==> src/rtl/chacha20_stream_ctrl_if.sv <==
// -----------------------------------------------------------------------------
// chacha20_stream_ctrl_if
// Bundles every handshake/bus signal of chacha20_stream_ctrl so the controller
// and its environment connect through one port.
//
// Signal groups:
//   host_csr_*      host Avalon-MM write port (write/address/writedata, waitrequest)
//   cfg_*, busy,    message start/length and status
//   done
//   core_csr_*      write port towards the ChaCha20 core CSRs
//   core_st_*       512-bit keystream pad stream from the core
//   in_*            32-bit data-in Avalon-ST stream
//   out_*           32-bit data-out Avalon-ST stream, out_last marks the final word
//
// Modports:
//   slave  - the controller itself
//   master - the surrounding system (host, core, stream source/sink)
// -----------------------------------------------------------------------------
interface chacha20_stream_ctrl_if #(
    parameter int LEN_W = 16
);
    logic             host_csr_write;
    logic [5:0]       host_csr_address;
    logic [31:0]      host_csr_writedata;
    logic             host_waitrequest;

    logic             cfg_start;
    logic [LEN_W-1:0] cfg_len;
    logic             busy;
    logic             done;

    logic             core_csr_write;
    logic [5:0]       core_csr_address;
    logic [31:0]      core_csr_writedata;

    logic [511:0]     core_st_data;
    logic             core_st_valid;
    logic             core_st_ready;

    logic [31:0]      in_data;
    logic             in_valid;
    logic             in_ready;

    logic [31:0]      out_data;
    logic             out_valid;
    logic             out_ready;
    logic             out_last;

    modport slave (
        input  host_csr_write, host_csr_address, host_csr_writedata,
        output host_waitrequest,
        input  cfg_start, cfg_len,
        output busy, done,
        output core_csr_write, core_csr_address, core_csr_writedata,
        input  core_st_data, core_st_valid,
        output core_st_ready,
        input  in_data, in_valid,
        output in_ready,
        output out_data, out_valid, out_last,
        input  out_ready
    );

    modport master (
        output host_csr_write, host_csr_address, host_csr_writedata,
        input  host_waitrequest,
        output cfg_start, cfg_len,
        input  busy, done,
        input  core_csr_write, core_csr_address, core_csr_writedata,
        output core_st_data, core_st_valid,
        input  core_st_ready,
        output in_data, in_valid,
        input  in_ready,
        input  out_data, out_valid, out_last,
        output out_ready
    );
endinterface

==> src/rtl/chacha20_stream_ctrl.sv <==
// -----------------------------------------------------------------------------
// chacha20_stream_ctrl
// Drives the ChaCha20 keystream core to encrypt/decrypt a message of cfg_len
// 32-bit words. Pads are requested with CONTROL writes (address 6'h20, data =
// pads-1) in chunks of at most MAX_CHUNK. Each 512-bit pad is held in a local
// buffer and XORed word by word with the input stream, so the core can already
// work on the next pad while the current one is being consumed.
//
// Ports:
//   clock, reset   system clock, asynchronous active-high reset
//   bus (slave)    host CSR port, cfg/status, core CSR and pad stream,
//                  data-in and data-out streams (see chacha20_stream_ctrl_if)
//
// Parameters:
//   LEN_W          width of the message length in words
//   MAX_CHUNK      pads per CONTROL write, 1..32 (core's 5-bit pad counter)
//
// Build option:
//   CHACHA_STREAM_CTRL_OUT_REG_EN - when defined, out_data/out_valid/out_last
//   come from a skid-free output register (1-cycle latency) and done fires on
//   the final word's output handshake. Undefined: combinational XOR path.
// -----------------------------------------------------------------------------
module chacha20_stream_ctrl #(
    parameter int LEN_W     = 16,
    parameter int MAX_CHUNK = 32
) (
    input  logic                  clock,
    input  logic                  reset,
    chacha20_stream_ctrl_if.slave bus
);
    localparam logic [5:0] CONTROL_ADDR = 6'h20;
    localparam int         BLK_W        = LEN_W - 3;
    localparam int         CHUNK_W      = 6;

    typedef enum logic [1:0] {
        S_IDLE,
        S_ISSUE,
        S_WAIT_KS,
        S_XOR
    } state_t;

    state_t             r_state;
    logic [LEN_W-1:0]   r_words_left;
    logic [BLK_W-1:0]   r_blocks_left;
    logic [CHUNK_W-1:0] r_chunk_left;
    logic [3:0]         r_word_idx;
    logic [511:0]       r_ks_buf;
    logic               r_done;

    logic [BLK_W-1:0]   w_cfg_blocks;
    logic [CHUNK_W-1:0] w_chunk_n;
    logic               w_pad_take;
    logic               w_word_take;
    logic               w_in_xor;
    logic               w_in_ready;
    logic               w_last_word;
    logic [31:0]        w_ks_word;

    // ceil(cfg_len / 16): whole blocks plus one for any partial tail.
    assign w_cfg_blocks = BLK_W'(bus.cfg_len[LEN_W-1:4]) + BLK_W'(|bus.cfg_len[3:0]);
    assign w_chunk_n    = (r_blocks_left > BLK_W'(MAX_CHUNK)) ? CHUNK_W'(MAX_CHUNK)
                                                              : CHUNK_W'(r_blocks_left);

    assign w_in_xor    = (r_state == S_XOR);
    assign w_last_word = (r_words_left == LEN_W'(1));
    assign w_ks_word   = r_ks_buf[{r_word_idx, 5'd0} +: 32];

    // The core keeps valid high after its last pad; only accept while pads of
    // the current chunk are still owed. ISSUE keeps ready low so a stale valid
    // from the previous chunk is never taken.
    assign bus.core_st_ready = (r_state == S_WAIT_KS) && (r_chunk_left != '0);
    assign w_pad_take        = bus.core_st_ready && bus.core_st_valid;

    assign bus.busy             = (r_state != S_IDLE);
    assign bus.host_waitrequest = (r_state != S_IDLE);

    // Host writes reach the core only while idle; CONTROL belongs to this block.
    always_comb begin
        // NOTE: each output gets a default before the case so every path assigns it and no latch is inferred.
        bus.core_csr_write     = 1'b0;
        bus.core_csr_address   = '0;
        bus.core_csr_writedata = '0;
        case (r_state)
            S_IDLE: begin
                bus.core_csr_write     = bus.host_csr_write && (bus.host_csr_address != CONTROL_ADDR);
                bus.core_csr_address   = bus.host_csr_address;
                bus.core_csr_writedata = bus.host_csr_writedata;
            end
            S_ISSUE: begin
                bus.core_csr_write     = 1'b1;
                bus.core_csr_address   = CONTROL_ADDR;
                bus.core_csr_writedata = 32'(w_chunk_n) - 32'd1;
            end
            default: ;
        endcase
    end

`ifdef CHACHA_STREAM_CTRL_OUT_REG_EN
    localparam logic DONE_ON_EXIT = 1'b0;

    logic        r_out_valid;
    logic [31:0] r_out_data;
    logic        r_out_last;

    assign w_in_ready  = w_in_xor && (!r_out_valid || bus.out_ready);
    assign w_word_take = w_in_ready && bus.in_valid;

    // The register keeps draining after the FSM has left XOR.
    always_ff @(posedge clock or posedge reset) begin
        if (reset) begin
            r_out_valid <= 1'b0;
            r_out_data  <= '0;
            r_out_last  <= 1'b0;
        end else if (w_word_take) begin
            r_out_valid <= 1'b1;
            r_out_data  <= bus.in_data ^ w_ks_word;
            r_out_last  <= w_last_word;
        end else if (bus.out_ready) begin
            r_out_valid <= 1'b0;
        end
    end

    assign bus.in_ready  = w_in_ready;
    assign bus.out_valid = r_out_valid;
    assign bus.out_data  = r_out_data;
    assign bus.out_last  = r_out_last;
    assign bus.done      = r_done || (r_out_valid && bus.out_ready && r_out_last);
`else
    localparam logic DONE_ON_EXIT = 1'b1;

    assign w_in_ready  = w_in_xor && bus.out_ready;
    assign w_word_take = w_in_ready && bus.in_valid;

    assign bus.in_ready  = w_in_ready;
    assign bus.out_valid = w_in_xor && bus.in_valid;
    assign bus.out_data  = w_in_xor ? (bus.in_data ^ w_ks_word) : '0;
    assign bus.out_last  = w_in_xor && w_last_word;
    assign bus.done      = r_done;
`endif

    // NOTE: the pad buffer is pure datapath, only read after a pad is captured, so it carries no reset.
    always_ff @(posedge clock) begin
        if (w_pad_take) begin
            r_ks_buf <= bus.core_st_data;
        end
    end

    always_ff @(posedge clock or posedge reset) begin
        if (reset) begin
            r_state       <= S_IDLE;
            r_words_left  <= '0;
            r_blocks_left <= '0;
            r_chunk_left  <= '0;
            r_word_idx    <= '0;
            r_done        <= 1'b0;
        end else begin
            // NOTE: non-blocking assignments so every register samples pre-edge values regardless of statement order.
            r_done <= 1'b0;
            case (r_state)
                S_IDLE: begin
                    if (bus.cfg_start) begin
                        if (bus.cfg_len == '0) begin
                            r_done <= 1'b1;
                        end else begin
                            r_words_left  <= bus.cfg_len;
                            r_blocks_left <= w_cfg_blocks;
                            r_state       <= S_ISSUE;
                        end
                    end
                end
                S_ISSUE: begin
                    r_chunk_left  <= w_chunk_n;
                    r_blocks_left <= r_blocks_left - BLK_W'(w_chunk_n);
                    r_state       <= S_WAIT_KS;
                end
                S_WAIT_KS: begin
                    if (w_pad_take) begin
                        r_chunk_left <= r_chunk_left - CHUNK_W'(1);
                        r_word_idx   <= '0;
                        r_state      <= S_XOR;
                    end
                end
                S_XOR: begin
                    if (w_word_take) begin
                        r_word_idx   <= r_word_idx + 4'd1;
                        r_words_left <= r_words_left - LEN_W'(1);
                        if (w_last_word) begin
                            // Unused words of a partial final pad are simply dropped.
                            r_state <= S_IDLE;
                            r_done  <= DONE_ON_EXIT;
                        end else if (r_word_idx == 4'd15) begin
                            r_state <= (r_chunk_left != '0) ? S_WAIT_KS : S_ISSUE;
                        end
                    end
                end
                default: r_state <= S_IDLE;
            endcase
        end
    end
endmodule
==> src/flat_wrapper.sv <==
// flat-port wrapper written by rule: the top's interface ports become plain ports
module chacha20_stream_ctrl_flat 
#(
    parameter int LEN_W     = 16,
    parameter int MAX_CHUNK = 32
)
  (clock, reset, bus_host_csr_write, bus_host_csr_address, bus_host_csr_writedata, bus_host_waitrequest, bus_cfg_start, bus_cfg_len, bus_busy, bus_done, bus_core_csr_write, bus_core_csr_address, bus_core_csr_writedata, bus_core_st_data, bus_core_st_valid, bus_core_st_ready, bus_in_data, bus_in_valid, bus_in_ready, bus_out_data, bus_out_valid, bus_out_last, bus_out_ready);
  chacha20_stream_ctrl_if #(.LEN_W(LEN_W)) bus_i ();
  input  logic clock;
  input  logic reset;
  input wire logic [$bits(bus_i.host_csr_write)-1:0] bus_host_csr_write;
  input wire logic [$bits(bus_i.host_csr_address)-1:0] bus_host_csr_address;
  input wire logic [$bits(bus_i.host_csr_writedata)-1:0] bus_host_csr_writedata;
  output wire logic [$bits(bus_i.host_waitrequest)-1:0] bus_host_waitrequest;
  input wire logic [$bits(bus_i.cfg_start)-1:0] bus_cfg_start;
  input wire logic [$bits(bus_i.cfg_len)-1:0] bus_cfg_len;
  output wire logic [$bits(bus_i.busy)-1:0] bus_busy;
  output wire logic [$bits(bus_i.done)-1:0] bus_done;
  output wire logic [$bits(bus_i.core_csr_write)-1:0] bus_core_csr_write;
  output wire logic [$bits(bus_i.core_csr_address)-1:0] bus_core_csr_address;
  output wire logic [$bits(bus_i.core_csr_writedata)-1:0] bus_core_csr_writedata;
  input wire logic [$bits(bus_i.core_st_data)-1:0] bus_core_st_data;
  input wire logic [$bits(bus_i.core_st_valid)-1:0] bus_core_st_valid;
  output wire logic [$bits(bus_i.core_st_ready)-1:0] bus_core_st_ready;
  input wire logic [$bits(bus_i.in_data)-1:0] bus_in_data;
  input wire logic [$bits(bus_i.in_valid)-1:0] bus_in_valid;
  output wire logic [$bits(bus_i.in_ready)-1:0] bus_in_ready;
  output wire logic [$bits(bus_i.out_data)-1:0] bus_out_data;
  output wire logic [$bits(bus_i.out_valid)-1:0] bus_out_valid;
  output wire logic [$bits(bus_i.out_last)-1:0] bus_out_last;
  input wire logic [$bits(bus_i.out_ready)-1:0] bus_out_ready;
  assign bus_i.host_csr_write = bus_host_csr_write;
  assign bus_i.host_csr_address = bus_host_csr_address;
  assign bus_i.host_csr_writedata = bus_host_csr_writedata;
  assign bus_host_waitrequest = bus_i.host_waitrequest;
  assign bus_i.cfg_start = bus_cfg_start;
  assign bus_i.cfg_len = bus_cfg_len;
  assign bus_busy = bus_i.busy;
  assign bus_done = bus_i.done;
  assign bus_core_csr_write = bus_i.core_csr_write;
  assign bus_core_csr_address = bus_i.core_csr_address;
  assign bus_core_csr_writedata = bus_i.core_csr_writedata;
  assign bus_i.core_st_data = bus_core_st_data;
  assign bus_i.core_st_valid = bus_core_st_valid;
  assign bus_core_st_ready = bus_i.core_st_ready;
  assign bus_i.in_data = bus_in_data;
  assign bus_i.in_valid = bus_in_valid;
  assign bus_in_ready = bus_i.in_ready;
  assign bus_out_data = bus_i.out_data;
  assign bus_out_valid = bus_i.out_valid;
  assign bus_out_last = bus_i.out_last;
  assign bus_i.out_ready = bus_out_ready;
  chacha20_stream_ctrl #(.LEN_W(LEN_W), .MAX_CHUNK(MAX_CHUNK)) u_core (.clock(clock), .reset(reset), .bus(bus_i));
endmodule
==> config.mk <==
export PLATFORM = ihp-sg13g2
export DESIGN_NAME = chacha20_stream_ctrl_flat
export DESIGN_NICKNAME = d
export VERILOG_FILES = /design/src/rtl/chacha20_stream_ctrl_if.sv /design/src/rtl/chacha20_stream_ctrl.sv /design/src/flat_wrapper.sv
export SDC_FILE = /design/constraint.sdc
export NUM_CORES = 1
export LEC_CHECK = 0
export ABC_AREA = 1
export BUFFER_PORTS_ARGS = -buffer_cell sg13g2_buf_4
export CORE_UTILIZATION = 59
export CTS_BUF_LIST = sg13g2_buf_16
export CTS_CLUSTER_SIZE = 6
export DETAILED_ROUTE_END_ITERATION = 8
export PLACE_DENSITY = 0.85
export SLEW_MARGIN = 10
export SYNTH_ARGS = -nofsm -noshare
export SYNTH_HDL_FRONTEND = slang
export SYNTH_SLANG_ARGS = --single-unit
==> constraint.sdc <==
create_clock -name clock -period 2.55 [get_ports clock]
set_input_delay 0.255 -clock clock [delete_from_list [all_inputs] [get_ports clock]]
set_output_delay 0.255 -clock clock [all_outputs]
set_load 0.05 [all_outputs]
==> flow_metrics.env, run 1 <==
export IMPL_via_per_inst=5.985
export IMPL_final_common_cell="buf_4"
export IMPL_drive_gt1_frac=0.2277
export IMPL_io_buffers=682
export IMPL_fin_crit_sh=0.9367
export IMPL_postSynthCellCount=2549
export IMPL_cts_max_level=4
export IMPL_holdCritPathClass="primary input to flip-flop"
export IMPL_vdd_ir_drop_max_mv=7.997
export IMPL_synth_area_um2=49690
export IMPL_layout_common_cells="buf_4 (688), dfrbpq_1 (554), tiehi (512)"
export IMPL_timing_worst_setup_path_type="flip-flop to output pin"
export IMPL_grt_overflow_total=0
export IMPL_powerDensity_nw_per_um2=597.9
export IMPL_wl_per_cell_um=35.01
export IMPL_coreArea_um2=83290
export IMPL_totalWireLength_mm=138.7
export IMPL_fin_crit_ns=2.389
export IMPL_fin_worst_skew_ns=0.01206
export IMPL_start_util=0.5966
export IMPL_grt_antenna_before_repair=0
export IMPL_gp_congestion=0.6395
export IMPL_ys_types=32
export IMPL_start_kind="flip-flop"
export IMPL_die_h_um=325.2
export IMPL_cap_violations=0
export IMPL_ys_ff_latch=554
export IMPL_rows=76
export IMPL_track_usage=0.1670
export IMPL_cts_tree="built"
export IMPL_cp_required_ns=2.30
export IMPL_rsz0062_at_grt="no"
export IMPL_synth_yosys_seq_area_share=0.5462
export IMPL_ff2ff_setup_slack_ns=0.42
export IMPL_grt_max_degree=17
export IMPL_antenna_left=0
export IMPL_clk_pin_slew_ns=0.02
export IMPL_end_kind="output pin"
export IMPL_die_area_um2=105800
export IMPL_setup_violations=0
export IMPL_slew_headroom=0.7653
export IMPL_cp_max_fo=8
export IMPL_yosys_warnings=1
export IMPL_fmax_mhz=418.7
export IMPL_drv_fanout=1
export IMPL_drcViolationCount=0
export IMPL_hold_violations=0
export IMPL_drt_first_pass_iters=6
export IMPL_grt_pass1_vias=24430
export IMPL_tap_cells=0
export IMPL_num_antenna_cells=0
export IMPL_final_util=0.8255
export IMPL_post_dp_hpwl_mm=112.4
export IMPL_outcome="finished, violations left"
export IMPL_cts_root_buf="buf_16"
export IMPL_num_nets_final=4565
export IMPL_violations="fanout limit"
export IMPL_drv_slew=0
export IMPL_cts_sink_count=554
export IMPL_drt_iter0_markers=1704
export IMPL_grt_pass1_wl_mm=200.1
export IMPL_setup_tns_ns=0
export IMPL_hold_buffers=0
export IMPL_p_leak_nw=1585
export IMPL_cts_inserted_buffers=110
export IMPL_num_vias=23710
export IMPL_synthToLayoutAreaGrowth_pct=38.37
export IMPL_io_pins=683
export IMPL_clock_latency_ns=0.33
export IMPL_die_w_um=325.2
export IMPL_cts_buffer_depth=3
export IMPL_avgSynthCellArea_um2=19.50
export IMPL_tightestPinTransition_ns=0.5884
export IMPL_crit_arrival_ns=2.13
## worst max-delay path, cell delays in order, from the launching register on
cell and delay (ns):
dfrbpq_1 0.21, inv_2 0.08, buf_4 0.16, buf_2 0.11, buf_1 0.17, buf_2 0.17
nand3_1 0.16, a21oi_1 0.14, nor3_2 0.09, nor2_2 0.12, o21ai_1 0.10, a21oi_1 0.13
buf_4 0.16
## power breakdown
group | switching, mW | internal, mW | total (mW)
logic | 6.44 | 5.87 | 12.3
registers | 1.78 | 17.7 | 19.4
clock network | 2.93 | 6.42 | 9.35
## cell type report
type | instances | area (µm²)
sequential | 554 | 27140
multi-input combinational | 1684 | 19700
fill | 2804 | 14530
timing repair buffer | 976 | 12390
clock buffer | 113 | 5126
tie | 512 | 3716
inverter | 122 | 684.0
clock inverter | 1 | 10.89
## final timing paths
| check | startpoint | end | cells past startpoint |
|---|---|---|---|
| worst max-delay path | u_core.r_word_idx[1] | bus_out_data[9] | 12 |
| worst min-delay path | bus_core_st_data[294] | u_core.r_ks_buf[294] | 3 |
| worst max register to register | u_core.r_state[0] | u_core.r_words_left[7] | 9 |
| worst min register to register | u_core.r_words_left[14] | u_core.r_words_left[14] | 2 |
| max in group asynchronous | reset | u_core.r_words_left[4] | 4 |
| min in group asynchronous | reset | u_core.r_words_left[9] | 2 |
## timing repair
action / CTS / global route
pin swaps: 0 / 3
gates cloned: 0 / 0
resized for setup: 6 / 20
setup endpoints to repair: 3 / 33
setup buffers: 0 / 2
## synthesized netlist by cell type, drive strengths merged
cell / number / area (µm²)
nand2b: 189 / 1720
nand4: 10 / 108.9
tiehi: 1 / 7.258
buf: 188 / 2197
and2: 1 / 9.072
nor4: 5 / 54.43
mux2: 493 / 8945
nor2: 106 / 809.2
nand2: 171 / 1248
a221oi: 29 / 420.9
a21o: 4 / 50.80
a21oi: 166 / 1506
nor2b: 15 / 139.7
nor3: 21 / 226.8
nand3: 214 / 1941
a22oi: 55 / 596.7
o21ai: 198 / 1796
inv: 122 / 678.6
nand3b: 3 / 38.10
or3: 1 / 12.70
dfrbpq: 554 / 27140
xnor2: 3 / 43.55
## flip-flops by register name (all words and copies together), names as in the netlist
signal / cells
u_core.r_blocks_left: 13
u_core.r_word_idx: 4
u_core.r_ks_buf: 512
u_core.r_state: 2
u_core.r_chunk_left: 6
u_core.bus.done: 1
u_core.r_words_left: 16
## kinds of logic after synthesis
kind of cell / synth area share
buf+inv: 0.05787
simple gates: 0.1270
compound gates: 0.08796
flops: 0.5462
mux: 0.1800
xor+xnor: 0.0008763
other cells: 0.0001461
## per-stage QoR
stage               setup WS [ns]  hold WS, ns  area [µm²]  power, mW  std cells
finish                     0.1614      0.09578       68760      41.11       3962
global route             0.001230      0.04071       68760      42.59       3962
CTS                      0.009611      0.03987       68690      40.81       3960
detailed placement         0.3248       0.2958       63530      31.29       3846
global placement           0.3264       0.2857       63530      30.82       3846
floorplan                  0.8953       0.2670       53400      27.16       3060
## metal layers
| metal | share of wire | wire, µm | GRT usage |
|---|---|---|---|
| Metal2 | 0.50 | 68710 | 0.4048 |
| Metal3 | 0.45 | 61930 | 0.2628 |
| Metal4 | 0.058 | 8066 | 0.01581 |
| Metal5 | 0.00015 | 21 | 0 |
Power figures use the tool's default switching activity.
==> run 2: changes to the inputs <==
ABC_AREA = unset   (was 1)
SETUP_SLACK_MARGIN = 0.5   (was unset)
==> run 2 against run 1 <==
  * The run still ends with fanout limit unresolved
  * First-iteration DRC count decreased by 5.9%
  * Count of clock-buffer cells in the layout unchanged
  * Register-to-register slack improved by 0.22 ns
  * Sequential share of layout area about the same
  * Synthesized cell count decreased by 25%
  * Flip-flop and latch count unchanged
  * Combinational power decreased by 51%
  * Clock skew decreased by 0.0061 ns
  * Critical path type unchanged
  * Critical endpoint is now bus_out_data[15]
  * Highest routed layer unchanged
==> flow_metrics.env, run 2 <==
export IMPL_outcome="finished, violations left"
export IMPL_violations="fanout limit"
export IMPL_postSynthCellCount=1914
export IMPL_yosysTopAreaCell="dfrbpq_1"
export IMPL_crit_arrival_ns=1.84
export IMPL_yosys_warnings=1
export IMPL_ys_ff_latch=554
export IMPL_synthToLayoutAreaGrowth_pct=38.39
export IMPL_worstHoldStart="bus_core_st_data[357]"
export IMPL_cp_max_fo=6
export IMPL_layout_common_cells="buf_4 (674), dfrbpq_1 (552), mux2_1 (515)"
export IMPL_gp_congestion=0.6361
export IMPL_num_nets_final=3886
export IMPL_drt_iter0_markers=1603
export IMPL_rsz0062_at_grt="yes"
export IMPL_cap_violations=0
export IMPL_largest_register_ffs=512
export IMPL_num_fill_cells=2561
export IMPL_clock_latency_ns=0.33
export IMPL_rr_endpoint="u_core.r_ks_buf[218]"
export IMPL_timing_worst_setup_path_type="flip-flop to output pin"
export IMPL_fmax_mhz=476.4
export IMPL_setup_tns_ns=0
export IMPL_fin_crit_ns=2.099
export IMPL_avgSynthCellArea_um2=25.98
export IMPL_cp_required_ns=2.30
export IMPL_num_vias=20250
export IMPL_powerDensity_nw_per_um2=411.7
export IMPL_antenna_left=0
export IMPL_vdd_ir_drop_max_mv=9.096
export IMPL_reg2reg_from="u_core.r_state[0]"
export IMPL_grt_pass1_wl_mm=179.6
export IMPL_cts_tree="built"
export IMPL_die_h_um=325.3
export IMPL_grt_max_degree=17
export IMPL_cts_root_buf="buf_16"
export IMPL_via_per_inst=6.168
export IMPL_synth_top_area_frac=0.5457
export IMPL_cts_sink_count=554
export IMPL_drive_gt1_frac=0.2970
export IMPL_totalWireLength_mm=128.6
export IMPL_io_pins=683
export IMPL_synth_yosys_seq_area_share=0.5457
export IMPL_die_area_um2=105800
export IMPL_rows=76
export IMPL_power_mw=28.33
export IMPL_die_w_um=325.3
export IMPL_tap_cells=0
export IMPL_grt_antenna_before_repair=0
export IMPL_tightestPinTransition_ns=0.3498
export IMPL_coreArea_um2=83290
export IMPL_final_common_cell="buf_4"
export IMPL_holdPathEnd="u_core.r_ks_buf[357]"
export IMPL_drv_slew=0
export IMPL_synth_area_um2=49730
export IMPL_yosys_top_cells_count="dfrbpq_1 (554), mux2_1 (515), mux4_1 (128)"
export IMPL_hold_path_depth=2
export IMPL_wl_per_cell_um=39.17
export IMPL_fin_worst_skew_ns=0.005974
export IMPL_start_kind="flip-flop"
export IMPL_io_buffers=682
export IMPL_start_util=0.5971
export IMPL_hold_violations=0
export IMPL_fin_crit_sh=0.8232
export IMPL_grt_overflow_total=0
export IMPL_setup_violations=0
export IMPL_cts_buffer_depth=3
export IMPL_cts_inserted_buffers=110
export IMPL_post_synth_top_count_cell="dfrbpq_1"
export IMPL_largest_registers="u_core.r_ks_buf: 512 flops, u_core.r_words_left: 16 flops, u_core.r_blocks_left: 13 flops"
export IMPL_ff2ff_setup_slack_ns=0.64
export IMPL_ys_types=39
export IMPL_p_leak_nw=1629
export IMPL_post_dp_hpwl_mm=99.65
export IMPL_clk_pin_slew_ns=0.02
export IMPL_holdCritPathClass="primary input to flip-flop"
export IMPL_track_usage=0.1510
export IMPL_end_kind="output pin"
export IMPL_synth_area_top_cells="dfrbpq_1 (55%), mux2_1 (19%), mux4_1 (9.8%)"
export IMPL_grt_pass1_vias=21290
export IMPL_slew_headroom=0.8605
export IMPL_cts_max_level=4
export IMPL_drv_fanout=1
export IMPL_num_antenna_cells=0
export IMPL_drcViolationCount=0
export IMPL_r2r_cells=8
export IMPL_drt_first_pass_iters=5
export IMPL_regMostFlops="u_core.r_ks_buf"
export IMPL_synth_main_ff_cell="dfrbpq_1"
==> run 2: cell count changes after synthesis, moves of 36 or more <==
cell,change
nand2_1,-110
o21ai_1,-129
buf_4,-36
mux4_1,+128
a21oi_1,-139
nand3_1,-188
nand2b_1,-177
inv_1,-93
==> run 2: per-stage QoR <==
stage               worst slack (ns)  cells  area, µm²  utilization  hold WS [ns]
floorplan                     0.9332   2425      53440            -        0.2680
global placement              0.4811   3131      61910       0.7433        0.2849
detailed placement            0.4452   3131      61910       0.7433        0.2942
CTS                           0.4473   3254      67840       0.8146       0.05610
global route                  0.2684   3283      68830       0.8264       0.05770
finish                        0.4508   3283      68830       0.8264        0.1182
==> run 2: layer usage <==
metal	vias to the layer above	GRT usage	wire (µm)
Metal5	-	0	104
Metal3	716	0.2393	55950
Metal1	9858	-	-
Metal2	9663	0.3686	66560
Metal4	12	0.009550	5969
==> run 2: how the worst max path moves through the flow <==
stage | startpoint | end
after floorplan | u_core.r_word_idx[0] | bus_out_data[10]
after global placement | u_core.r_word_idx[0] | bus_out_data[11]
after detailed placement | u_core.r_word_idx[0] | bus_out_data[11]
after CTS | u_core.r_word_idx[0] | bus_out_data[18]
after global routing | u_core.r_word_idx[0] | bus_out_data[15]
final | u_core.r_word_idx[0] | bus_out_data[15]
==> run 2: cell families after synthesis <==
kind of cell / after synthesis / synth area share
XOR/XNOR: 44 / 0.01284
AO/OA/AOI/OAI: 215 / 0.04488
buffers and inverters: 211 / 0.06560
flip-flops: 554 / 0.5457
AND/OR/NAND/NOR: 246 / 0.04484
other: 1 / 0.0001459
multiplexers: 643 / 0.2860
==> run 2: power breakdown <==
| part | total, mW | internal, mW | switching [mW] |
|---|---|---|---|
| combinational | 5.97 | 3.28 | 2.69 |
| sequential | 13.1 | 12.7 | 0.368 |
| clock | 9.31 | 6.42 | 2.89 |
==> run 2: final cells by class <==
cell class / count / area (µm²) / area share
clock inverters: 1 / 10.89 / 0.0001582
inverters: 25 / 139.7 / 0.002030
flip-flops and latches: 554 / 27140 / 0.3944
multi-input cells: 1148 / 19540 / 0.2839
repair buffers: 930 / 13150 / 0.1910
clock buffers: 113 / 5126 / 0.07447
tie cells: 512 / 3716 / 0.05399
==> run 2: repair_timing <==
item | in CTS | in global routing
endpoints found under the setup margin | 77 | 192
pin swaps | 37 | 58
hold buffers | 0 | 0
setup buffers | 9 | 29
gates resized for setup | 143 | 74
endpoints found under the hold margin | 0 | 0
==> run 2: critical path, cell delays in order, from the launching register on <==
cell,delay (ns)
dfrbpq_2,0.21
buf_16,0.09
buf_2,0.10
buf_16,0.09
mux4_1,0.22
a22oi_1,0.22
nand2_2,0.13
xnor2_1,0.15
nor2_1,0.17
buf_8,0.14
==> run 3: changes to the inputs <==
CORE_UTILIZATION = 50   (was 59)
PLACE_DENSITY = 0.76   (was 0.85)
clock period = 1.7 ns   (was 2.55 ns; I/O delays follow)
==> run 3 against run 2 <==
  * The run ends with fanout limit, setup timing unresolved
  * Die area rose by 16%
  * Count of clock-buffer cells in the layout stayed put
  * Flip-flop and latch count unchanged
==> flow_metrics.env, run 3 (synthesis results as in run 2) <==
export IMPL_outcome="finished, violations left"
export IMPL_violations="fanout limit, setup timing"
export IMPL_path_cells="buf_16 > buf_16 > buf_8 > buf_16 > buf_8 > mux4_1 > a22oi_1 > nand2_1 > xnor2_1 > nor2_2 > buf_8"
export IMPL_start_kind="flip-flop"
export IMPL_num_vias=24690
export IMPL_place_ws_ns=-0.01412
export IMPL_vdd_ir_drop_max_mv=15.96
export IMPL_fin_crit_sh=1.176
export IMPL_tap_cells=0
export IMPL_io_buffers=682
export IMPL_swShare=0.2193
export IMPL_coreArea_um2=98790
export IMPL_largest_registers="u_core.r_ks_buf: 512 flops, u_core.r_words_left: 16 flops, u_core.r_blocks_left: 13 flops"
export IMPL_seqPwrFrac=0.444
export IMPL_setup_tns_ns=-6.022
export IMPL_grt_max_degree=17
export IMPL_drive_gt1_frac=0.3028
export IMPL_grt_overflow_total=0
export IMPL_largest_register_ffs=512
export IMPL_drv_slew=0
export IMPL_num_fill_cells=2723
export IMPL_antenna_left=0
export IMPL_clk_pin_slew_ns=0.02
export IMPL_die_area_um2=122800
export IMPL_die_h_um=350.4
export IMPL_cts_inserted_buffers=110
export IMPL_slew_headroom=0.8698
export IMPL_cts_buffer_depth=3
export IMPL_tightestPinTransition_ns=0.3265
export IMPL_rows=83
export IMPL_fin_worst_skew_ns=0.01111
export IMPL_wirelength_metal2_mm=88.03
export IMPL_end_kind="output pin"
export IMPL_setup_violations=44
export IMPL_rsz0062_at_grt="yes"
export IMPL_grt_pass1_vias=24540
export IMPL_cp_required_ns=1.53
export IMPL_whs_ns=0.03800
export IMPL_fin_cells=3915
export IMPL_p_switching_mw=9.710
export IMPL_drt_first_pass_iters=5
export IMPL_track_usage=0.1583
export IMPL_via_per_inst=6.306
export IMPL_p_leak_nw=2166
export IMPL_pwr_share_comb=0.235
export IMPL_crit_arrival_ns=1.83
export IMPL_fmax_mhz=500.3
export IMPL_cap_violations=0
export IMPL_slowest_stage="dfrbpq_2"
export IMPL_slowest_delay_ns=0.23
export IMPL_timing_critical_path_buf_inv=6
export IMPL_num_nets_final=4517
export IMPL_dp_cells=3165
export IMPL_synthToLayoutAreaGrowth_pct=63.68
export IMPL_holdCritPathClass="primary input to flip-flop"
export IMPL_powerDensity_nw_per_um2=543.9
export IMPL_hold_violations=0
export IMPL_fin_crit_ns=1.999
export IMPL_cts_root_buf="buf_16"
export IMPL_gp_congestion=0.6167
export IMPL_die_w_um=350.4
export IMPL_cts_tree="built"
export IMPL_wl_metal4_mm=14.26
export IMPL_clkPwrFrac=0.321
export IMPL_cp_max_fo=8
export IMPL_regMostFlops="u_core.r_ks_buf"
export IMPL_io_pins=683
export IMPL_post_dp_hpwl_mm=101.6
export IMPL_start_util=0.5034
export IMPL_wl_per_cell_um=41.67
export IMPL_clock_latency_ns=0.34
export IMPL_final_common_cell="buf_4"
export IMPL_metal3WireLength_mm=60.54
export IMPL_drt_iter0_markers=2213
export IMPL_layout_common_cells="buf_4 (634), dfrbpq_1 (532), mux2_1 (515)"
export IMPL_cpLargestDelayFamily="buffers and inverters"
export IMPL_cts_sink_count=554
export IMPL_totalWireLength_mm=163.1
export IMPL_drcViolationCount=0
export IMPL_setup_ws_ns=-0.2990
export IMPL_final_util=0.8240
export IMPL_grt_antenna_before_repair=2
export IMPL_grt_pass1_wl_mm=215.3
export IMPL_internal_power_mw=34.56
export IMPL_dr_max_layer_used="Metal5"
export IMPL_cts_max_level=4
export IMPL_drv_fanout=1
export IMPL_timing_worst_setup_path_type="flip-flop to output pin"
-- run 3: changes by cell type in the layout (fill, tap and decap cells not counted), moves of 12 or more --
cell           change
dfrbpq_2          +20
dlygate4sd3_1    +504
nor2_1            -15
buf_8            +109
buf_16            +43
nor2_2            +15
dfrbpq_1          -20
buf_1             -12
a21o_1            -21
buf_2             +27
a21o_2            +21
buf_4             -40
-- run 3: final cells by class --
class / count / area [µm²] / share of cell area
Clock buffer: 113 / 5126 / 0.06297
Inverter: 25 / 163.3 / 0.002006
Multi-Input combinational cell: 1148 / 19730 / 0.2423
Antenna cell: 1 / 5.443 / 0.00006687
Clock inverter: 1 / 10.89 / 0.0001337
Timing Repair Buffer: 1561 / 25480 / 0.3130
Sequential cell: 554 / 27180 / 0.3339
Tie cell: 512 / 3716 / 0.04565
-- run 3: through the flow --
| stage | cell area, µm² | power, mW |
|---|---|---|
| floorplan | 53980 | 24.62 |
| global placement | 62920 | 27.48 |
| detailed placement | 62920 | 27.62 |
| CTS | 78750 | 42.92 |
| global route | 81400 | 45.22 |
| finish | 81400 | 44.27 |
-- run 3: worst paths after layout --
| path | slack, ns | startpoint | depth (start not counted) | to |
|---|---|---|---|---|
| worst min register to register | 0.31 | u_core.r_ks_buf[413] | 1 | u_core.r_ks_buf[413] |
| worst max-delay path | -0.30 | u_core.r_word_idx[0] | 11 | bus_out_data[23] |
| worst max register to register | -0.16 | u_core.r_blocks_left[6] | 21 | u_core.r_blocks_left[9] |
| max in group asynchronous | 0.97 | reset | 4 | u_core.r_word_idx[0] |
| worst min-delay path | 0.04 | bus_core_st_data[410] | 2 | u_core.r_ks_buf[410] |
| min in group asynchronous | 0.20 | reset | 2 | u_core.r_words_left[7] |
-- run 3: timing repair --
action	CTS	global route
hold buffers	476	28
gates resized for setup	300	214
pin swaps	94	83
setup endpoints to repair	626	595
setup buffers	82	49
endpoints found under the hold margin	476	28
-- run 3: metal layers --
| metal | up-vias | track usage |
|---|---|---|
| Metal2 | 11970 | 0.4144 |
| Metal1 | 11170 | - |
| Metal5 | - | 0 |
| Metal3 | 1517 | 0.2218 |
| Metal4 | 36 | 0.01726 |
-- run 3: power by group through the flow --
| stage | Sequential (mW) | Clock [mW] | Combinational [mW] |
|---|---|---|---|
| detailed placement | 19.6 | 0 | 7.98 |
| CTS | 19.5 | 14.0 | 9.38 |
| global route | 19.7 | 14.7 | 10.9 |
| finish | 19.6 | 14.2 | 10.4 |
| floorplan | 19.4 | 0 | 5.25 |
| global placement | 19.6 | 0 | 7.88 |
